## src/rtl/shift_pkg.sv

```systemverilog
// Shared shift/rotate mode encodings for the barrel shifter and the ALU decoder.
// Encodings 101..111 all select pass-through.
package shift_pkg;

    typedef enum logic [2:0] {
        MODE_SLL = 3'b000,
        MODE_SRL = 3'b001,
        MODE_SRA = 3'b010,
        MODE_ROL = 3'b011,
        MODE_ROR = 3'b100
    } shift_mode_e;

    localparam int unsigned MODE_W = 3;

    // Canonical pass-through code a decoder should emit for non-shift operations.
    localparam logic [MODE_W-1:0] MODE_PASS = 3'b101;

    function automatic logic mode_is_shift(input logic [MODE_W-1:0] m);
        return (m <= MODE_ROR);
    endfunction

    function automatic logic mode_is_rotate(input logic [MODE_W-1:0] m);
        return (m == MODE_ROL) || (m == MODE_ROR);
    endfunction

endpackage

```

## src/rtl/barrel_shift_stage.sv

```systemverilog
// One combinational barrel-shifter stage: shifts or rotates by 2^K when enabled
// and selects the bit that leaves the word as the new carry.
module barrel_shift_stage
    import shift_pkg::*;
#(
    parameter int WIDTH = 32,
    parameter int K     = 0
) (
    input  logic [WIDTH-1:0]  data_i,
    input  logic              en_i,
    input  logic [MODE_W-1:0] mode_i,
    input  logic              carry_i,
    output logic [WIDTH-1:0]  data_o,
    output logic              carry_o
);

    localparam int SH = 1 << K;

    always_comb begin
        data_o  = data_i;
        carry_o = carry_i;
        if (en_i) begin
            case (mode_i)
                MODE_SLL: begin
                    data_o  = data_i << SH;
                    carry_o = data_i[WIDTH-SH];
                end
                MODE_SRL: begin
                    data_o  = data_i >> SH;
                    carry_o = data_i[SH-1];
                end
                MODE_SRA: begin
                    data_o  = $signed(data_i) >>> SH;
                    carry_o = data_i[SH-1];
                end
                MODE_ROL: begin
                    data_o  = (data_i << SH) | (data_i >> (WIDTH - SH));
                    carry_o = 1'b0;
                end
                MODE_ROR: begin
                    data_o  = (data_i >> SH) | (data_i << (WIDTH - SH));
                    carry_o = 1'b0;
                end
                default: begin
                    data_o  = data_i;
                    carry_o = 1'b0;
                end
            endcase
        end
    end

endmodule

```

## src/rtl/barrel_shift_pipe.sv

```systemverilog
// Pipelined barrel shifter: SHW shift stages, each followed by a register bank,
// with a global valid/ready stall, synchronous flush and asynchronous reset.
module barrel_shift_pipe
    import shift_pkg::*;
#(
    parameter int WIDTH = 32,
    parameter int SHW   = $clog2(WIDTH)
) (
    input  logic              clk,
    input  logic              rst,
    input  logic              in_valid,
    output logic              in_ready,
    input  logic [WIDTH-1:0]  a,
    input  logic [SHW-1:0]    b,
    input  logic [MODE_W-1:0] mode,
    input  logic              flush,
    output logic              out_valid,
    input  logic              out_ready,
    output logic [WIDTH-1:0]  c,
    output logic              carry,
    output logic              zero
);

    typedef struct packed {
        logic              valid;
        logic [WIDTH-1:0]  data;
        logic [SHW-1:0]    b;
        logic [MODE_W-1:0] mode;
        logic              carry;
    } stage_t;

    stage_t           stage_q  [SHW];
    stage_t           stage_d  [SHW];
    stage_t           src      [SHW];
    logic [WIDTH-1:0] sh_data  [SHW];
    logic             sh_carry [SHW];

    logic stall;
    logic advance;

    assign stall    = stage_q[SHW-1].valid && !out_ready;
    assign advance  = !stall;
    assign in_ready = !stall && !flush;

    // Stage 0 reads the input port; stage k reads register bank k-1.
    always_comb begin
        src[0]       = '0;
        src[0].valid = in_valid && in_ready;
        src[0].data  = a;
        src[0].b     = b;
        src[0].mode  = mode;
        src[0].carry = 1'b0;
        for (int unsigned k = 1; k < SHW; k++) begin
            src[k] = stage_q[k-1];
        end
    end

    for (genvar k = 0; k < SHW; k++) begin : g_stage
        barrel_shift_stage #(
            .WIDTH (WIDTH),
            .K     (k)
        ) u_stage (
            .data_i  (src[k].data),
            .en_i    (src[k].b[k]),
            .mode_i  (src[k].mode),
            .carry_i (src[k].carry),
            .data_o  (sh_data[k]),
            .carry_o (sh_carry[k])
        );
    end

    always_comb begin
        for (int unsigned k = 0; k < SHW; k++) begin
            stage_d[k]       = src[k];
            stage_d[k].data  = sh_data[k];
            stage_d[k].carry = sh_carry[k];
        end
    end

    // Flush is applied after the advance so it wins over both stall and a same-cycle accept.
    always_ff @(posedge clk or posedge rst) begin
        if (rst) begin
            for (int unsigned k = 0; k < SHW; k++) begin
                stage_q[k] <= '0;
            end
        end else begin
            for (int unsigned k = 0; k < SHW; k++) begin
                if (advance) begin
                    stage_q[k] <= stage_d[k];
                end
                if (flush) begin
                    stage_q[k].valid <= 1'b0;
                end
            end
        end
    end

    assign out_valid = stage_q[SHW-1].valid;
    assign c         = stage_q[SHW-1].data;
    assign carry     = stage_q[SHW-1].carry;
    assign zero      = (c == '0);

    // The final bank's shift amount and mode have no consumer past the last stage.
    logic unused_tail;
    assign unused_tail = ^{stage_q[SHW-1].b, stage_q[SHW-1].mode};

endmodule

```

## config.mk

```make
export PLATFORM = ihp-sg13g2
export DESIGN_NAME = barrel_shift_pipe
export DESIGN_NICKNAME = d
export VERILOG_FILES = /design/src/rtl/shift_pkg.sv /design/src/rtl/barrel_shift_stage.sv /design/src/rtl/barrel_shift_pipe.sv
export SDC_FILE = /design/constraint.sdc
export NUM_CORES = 1
export LEC_CHECK = 0
export ABC_AREA = 1
export BUFFER_PORTS_ARGS = -buffer_cell sg13g2_buf_2
export CORE_MARGIN = 22
export CORE_UTILIZATION = 37
export CTS_BUF_LIST = sg13g2_buf_4
export DETAILED_ROUTE_END_ITERATION = 6
export SYNTH_ARGS = -nofsm -noshare
export SYNTH_HDL_FRONTEND = slang
export SYNTH_SLANG_ARGS = --single-unit
```

## constraint.sdc

```tcl
create_clock -name clk -period 4.54 [get_ports clk]
set_input_delay 0.681 -clock clk [delete_from_list [all_inputs] [get_ports clk]]
set_output_delay 0.681 -clock clk [all_outputs]
set_load 0.02 [all_outputs]
```

==> results.md, run 1 <==
* Die footprint at 80200 µm²
* Final #Nets at 1803
* Routed via count at 10900
* First-pass GRT wire length at 66760 µm
* Worst-Skew Late Latency at 410 ps
* Yosys cell types at 27
* Netlist Area Pre-Place at 21170 µm²
* Largest stage delay, worst path at 290 ps
* Gr ovfl total at 0
* Failing checks: fanout limit
* Die Y at 283.2 µm
* Final Skew at 15.54 ps
* Chip width at 283.2 µm
* Max Cap Violations at 0
* Worst r2r src: out_valid$_DFFE_PP0P_
* Hold WS at 291.6 ps
* Worst R2R Setup Slack at 2650 ps
* Synth Net Count at 1611
* Antenna violations before repair at 0
* Max Buffers Root-to-Sink at 3
* Dpl cells at 1707
* # setup viols final at 0
* Clock tree from TritonCTS: built
* CP Capture Type: primary output
* Starting DRT DRC Count at 536
* Number of port buffers at 80
* Worst VDD drop at 0.006556 V
* RSZ-0062 raised after global routing: false
* Synth Area per Inst at 13.52 µm²
* Final worst-path cycle share at 44.01%
* Critical-path top delay cell: nor2b_1
* Fraction of layout cells with a size suffix above 1 at 14.01%
* Final Wtd Congestion at 0.5250
* Worst min-delay path class: reg -> reg
* I/O Pins at 81
* Final Max Tran Viols at 0
* CTS buffer count at 49
* Ant diodes at 0
* Clock Sinks at 192
* GR Util All Layers at 6.759%
* Setup crit end: in_ready
* H-tree depth at 5
* Sequential area share after synthesis at 44.43%
* Routed WL per cell at 23.67 µm
* Drt total wl at 41570 µm
* Worst path cell trace: buf_2 -> nor2b_1 -> nor2_1 -> buf_2
* WS Path Type: in -> out
* Worst slew margin at 83.44%
* Leak at 2216 nW
* Hold_buf cts at 0
* CTS Root Cell: buf_4
* Crit path DAT at 1320 ps
* Filler cell count at 3703
* #FFs+latches synth at 192
* P&R area growth vs syn at 7.123%
* Reg clk slew, reported paths at 40 ps
* Worst setup path startpoint: out_ready
* Postcts setup bufs at 0
* Well tap count at 0
* Cells after Synth at 1566
* Crit path max fanout at 8
* DP HPWL at 33270 µm
* CP most frequent cell: buf_2
* Ys Warns at 1
* Initial Utilization at 37.19%
* Worst Tran Pin Value at 415.1 ps
* Largest net degree at the start of global routing at 17
* Setup TNS at 0 ps
* Max-fanout violation count at 1
* Critical Path Source Type: input pin
* Final std cells w/o fill at 1756
* Final min period at 1998 ps
* Core Area at 56930 µm²
* R2R Path End: src[154]$_DFFE_PP0N_
* Maximum clock rate at 500.4 MHz
* Row count at 63
* Vias in the first global route at 11010
* ANT nets after route at 0
* Via-to-Cell Ratio at 6.206
* Post-cts resize count at 0
* Power Density at 184.7 nW/µm²
* TritonRoute pass-1 iters at 5
* Reg2reg path depth at 9
* Critical path required time at 3860 ps
* Drt drc at 0
* Final hold viol count at 0
* Status: finished, violations left
synth_stat cells (all sizes together):
library cell / n / area share [%]
a22oi: 2 / 0.10
dfrbpq: 192 / 44
nand3: 121 / 5.2
nor2b: 3 / 0.13
a21oi: 314 / 15
nor4: 8 / 0.41
or2: 2 / 0.086
nor3: 3 / 0.13
nand2b: 4 / 0.17
inv: 67 / 1.8
a21o: 2 / 0.12
mux2: 3 / 0.26
nor2: 182 / 6.3
o21ai: 69 / 3.0
xnor2: 1 / 0.069
nand2: 463 / 17
buf: 125 / 6.1
nand4: 5 / 0.26
routing by layer:
layer | vias to the layer above | part of all wire [%] | track usage (%) | routed length, µm
Metal5 | - | 0.0024 | 0 | 1
Metal4 | 2 | 5.0 | 0.3108 | 2076
Metal3 | 314 | 46 | 11.18 | 19230
Metal2 | 4912 | 49 | 16.07 | 20270
Metal1 | 5670 | - | - | -
cell families (layout without fill, tap and decap cells):
| group | count (synthesis) | in the layout | synth area share [%] |
|---|---|---|---|
| AO/OA/AOI/OAI | 387 | 387 | 17.69 |
| XOR/XNOR | 1 | 1 | 0.06857 |
| buffers and inverters | 192 | 382 | 7.903 |
| flip-flops | 192 | 192 | 44.43 |
| multiplexers | 3 | 3 | 0.2571 |
| AND/OR/NAND/NOR | 791 | 791 | 29.65 |
report_power, final:
group / switching (mW) / internal [mW]
Sequential: 0.189 / 2.60
Clock: 0.393 / 0.395
Combinational: 0.357 / 0.254
Total: 0.939 / 3.25
registers in the layout (all words and copies together) (netlist names):
name	count
out_valid	1
carry	1
c	32
src	158
layout by cell type (no fill, tap or decap):
cell,Yosys,routed
inv_8,1,1
xnor2_1,1,1
mux2_1,3,3
inv_4,1,1
nand2b_1,4,4
a21oi_1,273,273
nor2_2,2,2
or2_1,2,2
nor2b_1,3,3
a21o_1,2,2
nor3_1,3,3
nand2_2,66,66
a22oi_1,2,2
nand4_1,5,5
inv_2,4,4
inv_1,61,61
a21oi_2,41,41
nor4_1,8,8
nand3_1,121,121
nand2_1,397,397
buf_1,63,184
nor2_1,180,180
o21ai_1,69,69
buf_4,11,49
dfrbpq_1,192,192
buf_2,37,82
cell type report:
type,count,area [µm²],area share (%)
Clock buffer,49,711.2,3.136
Sequential cell,192,9406,41.48
Inverter,67,390.1,1.720
Multi-Input combinational cell,1182,10090,44.50
Timing Repair Buffer,266,2079,9.169
through the flow:
stage	power, mW	setup WS (ps)	utilization [%]	instance area, µm²
3_5_place_dp	3.424	2135	38.59	21970
6_report	4.189	2542	39.84	22680
2_1_floorplan	3.230	394.1	-	21170
5_1_grt	4.376	2420	39.84	22680
4_1_cts	4.207	2506	39.84	22680
3_3_place_gp	3.414	2159	38.59	21970
worst max-delay path, delay by kind of cell:
family,cells,cell delay (ps)
and+or+nand+nor,2,450
buffers and inverters,2,200
worst min-delay path by stage:
stage	startpoint	end	cells after the start
detailed placement	src[92]$_DFFE_PP0N_	src[92]$_DFFE_PP0N_	2
global placement	src[134]$_DFFE_PP0N_	src[134]$_DFFE_PP0N_	2
global route	src[92]$_DFFE_PP0N_	src[92]$_DFFE_PP0N_	2
CTS	src[92]$_DFFE_PP0N_	src[92]$_DFFE_PP0N_	2
finish	src[92]$_DFFE_PP0N_	src[92]$_DFFE_PP0N_	2
floorplan	src[126]$_DFFE_PP0N_	src[126]$_DFFE_PP0N_	2
Note: power is estimated with default switching activity, not from simulation.
==> run 2, diff against run 1 <==
Clock period 4.54 ns to 1.9 ns, I/O delays scaled along.
==> results.md, run 2 (synthesis results as in run 1) <==
* Most frequent cells in the layout: nand2_1, a21oi_1, buf_1
* Worst path cell trace: nor4_1 -> nand4_1 -> nor2_1 -> buf_2
* Number of port buffers at 80
* Crit path max fanout at 3
* Critical Path Source Type: flop
* WS Path Type: reg -> out
* Final worst-path cycle share at 78.24%
* Crit path DAT at 1200 ps
* Largest stage delay, worst path at 260 ps
* Final Skew at 15.17 ps
* Worst min-delay path class: in -> reg
* RSZ-0062 raised after global routing: false
* Reg clk slew, reported paths at 50 ps
* Well tap count at 0
* ANT nets after route at 0
* Commonest non-fill, non-tap cell in the layout: nand2_1
* Vias in the first global route at 11100
* Worst Tran Pin Value at 435.5 ps
* Core Area at 56930 µm²
* Gr ovfl total at 0
* Chip width at 283.2 µm
* H-tree depth at 5
* GR Util All Layers at 6.872%
* P&R area growth vs syn at 8.640%
* Via-to-Cell Ratio at 6.204
* Critical-path top delay cell: nor4_1
* Starting DRT DRC Count at 599
* Clock tree from TritonCTS: built
* Drt total wl at 42190 µm
* Max-fanout violation count at 1
* CTS buffer count at 49
* Number of flip-flops in the largest register at 158
* Worst slew margin at 82.63%
* Fraction of layout cells with a size suffix above 1 at 14.63%
* Max Buffers Root-to-Sink at 3
* Final hold viol count at 0
* Row count at 63
* Initial Utilization at 37.19%
* Max Cap Violations at 0
* Leak at 2199 nW
* Final Wtd Congestion at 0.5218
* Final std cells w/o fill at 1791
* Power Density at 436.2 nW/µm²
* I/O Pins at 81
* Die footprint at 80200 µm²
* Final min period at 1487 ps
* Routed via count at 11110
* Die Y at 283.2 µm
* Postcts setup bufs at 0
* Setup TNS at 0 ps
* Drt drc at 0
* DP HPWL at 33810 µm
* CTS Root Cell: buf_4
* Status: finished, violations left
* Power Total at 10.03 mW
* Worst slack at placement at 436.0 ps
* Antenna violations before repair at 0
* First-pass GRT wire length at 67590 µm
* Maximum clock rate at 672.7 MHz
* Placed cell area at 22250 µm²
* TritonRoute pass-1 iters at 5
* # setup viols final at 0
* Critical path required time at 1620 ps
* Ant diodes at 0
* Worst-Skew Late Latency at 400 ps
* CP Capture Type: primary output
* Final instance area at 23000 µm²
* Failing checks: fanout limit
* Routed WL per cell at 23.56 µm
* Largest net degree at the start of global routing at 17
* Final worst slack at 413.4 ps
* Clock Sinks at 192
* Dpl cells at 1740
* Final #Nets at 1838
* Worst VDD drop at 0.01208 V
* Final Max Tran Viols at 0
run 2: cell count changes in the layout (fill, tap and decap cells not counted):
cell,previous run,this run
buf_2,82,94
inv_4,1,2
buf_1,184,202
inv_1,61,60
buf_4,49,52
dlygate4sd3_1,0,2
run 2: layer usage:
layer / routed length, µm / part of all wire (%) / track usage [%]
Metal2: 20790 / 49 / 16.48
Metal3: 19430 / 46 / 11.41
Metal4: 1925 / 4.6 / 0.1179
Metal5: 46 / 0.11 / 0
run 2: timing repair:
item | 4_1_cts | 5_1_grt
resized for setup | 0 | 0
hold buffers | 1 | 1
hold endpoints to repair | 1 | 1
endpoints found under the setup margin | 0 | 0
run 2: layout make-up:
type	instances	area, µm²
multi-input cells	1182	10090
flip-flops and latches	192	9406
inverters	67	395.5
clock buffers	49	711.2
fillers	3704	33930
repair buffers	301	2395
run 2: metrics by stage:
step | utilization, % | hold WS [ps]
floorplan | - | 265.5
global placement | 39.09 | 281.6
detailed placement | 39.09 | 285.5
CTS | 40.37 | 28.89
global route | 40.40 | 8.487
finish | 40.40 | 63.43
run 2: critical path, delay by kind of cell, from the launching register on:
kind                   cells  cell delay [ps]
flip-flops                 1              190
AND/OR/NAND/NOR            3              500
buffers and inverters      1              110
run 2: worst paths after layout:
path                                      startpoint                   end  slack (ps)  cells past startpoint
worst min-delay path                            b[4]  src[134]$_DFFE_PP0N_          60                      3
worst max-delay path               c[17]$_DFFE_PP0N_                  zero         410                      4
worst min register to register  src[132]$_DFFE_PP0N_  src[132]$_DFFE_PP0N_         300                      2
max in group asynchronous                        rst   src[26]$_DFFE_PP0N_        1120                      5
worst max register to register   src[45]$_DFFE_PP0N_   src[34]$_DFFE_PP0N_         520                      8
min in group asynchronous                        rst   src[83]$_DFFE_PP0P_         250                      3
run 2: power by group:
group          total [mW]  internal, mW  switching, mW
combinational        1.48         0.622          0.856
clock                1.89         0.944          0.945
sequential           6.66          6.21          0.451
total                10.0          7.78           2.25
==> run 3, diff against run 2 <==
Clock period 1.9 ns to 1.26 ns, I/O delays scaled along.
==> results.md, run 3 (synthesis results as in run 1) <==
* RSZ-0062 raised after global routing: true
* Final hold viol count at 0
* P&R area growth vs syn at 14.78%
* Largest net degree at the start of global routing at 17
* Critical-path top delay cell: dfrbpq_2
* Via-to-Cell Ratio at 6.124
* Drt total wl at 43300 µm
* Worst slew margin at 88.49%
* # setup viols final at 1
* Seq pwr share at 65.6%
* Chip width at 283.2 µm
* CTS Root Cell: buf_4
* Die footprint at 80200 µm²
* Setup TNS at -21.27 ps
* Gr ovfl total at 0
* DP HPWL at 34540 µm
* Power share of the clock group at 18.4%
* Worst path cell trace: nor4_2 -> nand4_1 -> nor2_1 -> buf_2
* Metal4 Wirelength at 2360 µm
* P_int at 11.91 mW
* GR Util All Layers at 7.030%
* Final Skew at 15.28 ps
* Number of flip-flops in the largest register at 158
* Leak at 2162 nW
* Max Cap Violations at 0
* Failing checks: fanout limit, setup timing
* Final #Nets at 1886
* Clock tree from TritonCTS: built
* Commonest non-fill, non-tap cell in the layout: nand2_1
* Die Y at 283.2 µm
* Power Density at 632.0 nW/µm²
* WS Path Type: reg -> out
* Critical path required time at 1070 ps
* Core Area at 56930 µm²
* ANT nets after route at 0
* Worst-Skew Late Latency at 410 ps
* Critical Path Source Type: flop
* Filler cell count at 3564
* H-tree depth at 5
* Initial Utilization at 37.19%
* First-pass GRT wire length at 68760 µm
* Final worst slack at -21.27 ps
* Antenna violations before repair at 0
* Comb pwr share at 15.9%
* Final min period at 1281 ps
* Final worst-path cycle share at 101.7%
* Worst Tran Pin Value at 288.7 ps
* Worst VDD drop at 0.01213 V
* Crit path DAT at 1090 ps
* Row count at 63
* Maximum clock rate at 780.5 MHz
* Worst min-delay path class: in -> reg
* Routed WL per cell at 23.55 µm
* Most frequent cells in the layout: nand2_1, a21oi_1, dfrbpq_1
* Reg clk slew, reported paths at 50 ps
* Vias in the first global route at 11340
* Clock Sinks at 192
* Crit path max fanout at 3
* Top Layer Used: Metal5
* Drt drc at 0
* Status: finished, violations left
* Placed cell area at 22960 µm²
* Well tap count at 0
* Final instance area at 24300 µm²
* Max-fanout violation count at 1
* I/O Pins at 81
* TritonRoute pass-1 iters at 5
* Metal3 routed WL at 19440 µm
* Fraction of layout cells with a size suffix above 1 at 18.92%
* Final Max Tran Viols at 0
* Number of port buffers at 80
* Largest stage delay, worst path at 200 ps
* Ant diodes at 0
* Starting DRT DRC Count at 661
* CTS buffer count at 49
* CP Capture Type: primary output
* Switch share at 22.39%
* Final Wtd Congestion at 0.5212
* Max Buffers Root-to-Sink at 3
* Metal2 WL at 21430 µm
* Switching power total at 3.438 mW
* Routed via count at 11260
-- run 3: through the flow --
stage / power [mW] / cells / hold slack (ps) / utilization (%) / setup WS [ps]
floorplan: 11.55 / 1566 / 241.7 / - / 21.36
global placement: 12.45 / 1757 / 281.2 / 40.29 / 110.1
detailed placement: 12.48 / 1761 / 282.5 / 40.34 / -40.57
CTS: 15.35 / 1818 / 1.615 / 41.97 / -64.88
global route: 16.03 / 1839 / 0.2427 / 42.68 / -138.0
finish: 15.35 / 1839 / 34.25 / 42.68 / -21.27
-- run 3: cell type report --
class | count | area, µm² | share of cell area, %
timing repair buffer | 349 | 3565 | 14.67
sequential | 192 | 9420 | 38.77
multi-input combinational | 1182 | 10200 | 41.99
inverter | 67 | 397.4 | 1.635
clock buffer | 49 | 711.2 | 2.927
-- run 3: critical path, delay by kind of cell (launching register included) --
kind / cells / cell delay (ps)
and+or+nand+nor: 3 / 380
DFF: 1 / 200
buffers and inverters: 1 / 110
-- run 3: final timing paths --
| check | from | endpoint | slack, ps | depth (start not counted) |
|---|---|---|---|---|
| min | a[29] | src[164]$_DFFE_PP0N_ | 30 | 3 |
| max | c[15]$_DFFE_PP0N_ | zero | -20 | 4 |
| max in group asynchronous | rst | src[3]$_DFFE_PP0N_ | 280 | 6 |
| min reg2reg | src[132]$_DFFE_PP0N_ | src[132]$_DFFE_PP0N_ | 290 | 2 |
| min in group asynchronous | rst | src[167]$_DFFE_PP0P_ | 430 | 3 |
| max reg2reg | src[1]$_DFFE_PP0N_ | c[7]$_DFFE_PP0N_ | 60 | 9 |
-- run 3: routing by layer --
metal	GRT usage (%)	up-vias
Metal1	-	5850
Metal5	0	-
Metal3	11.46	355
Metal2	17.04	5050
Metal4	0.2036	7
-- run 3: what timing repair did --
action                                  CTS  global route
endpoints found under the setup margin    6            60
resized for setup                        13            22
hold endpoints to repair                  8            19
hold buffers                              8            18
setup buffers                             0             3
pin swaps                                 6             7
-- run 3: power by group through the flow --
stage	Combinational [mW]	Clock (mW)	Sequential, mW
finish	2.44	2.83	10.1
CTS	2.39	2.89	10.1
global route	2.70	3.15	10.2
detailed placement	2.35	0	10.1
floorplan	1.56	0	9.99
global placement	2.33	0	10.1
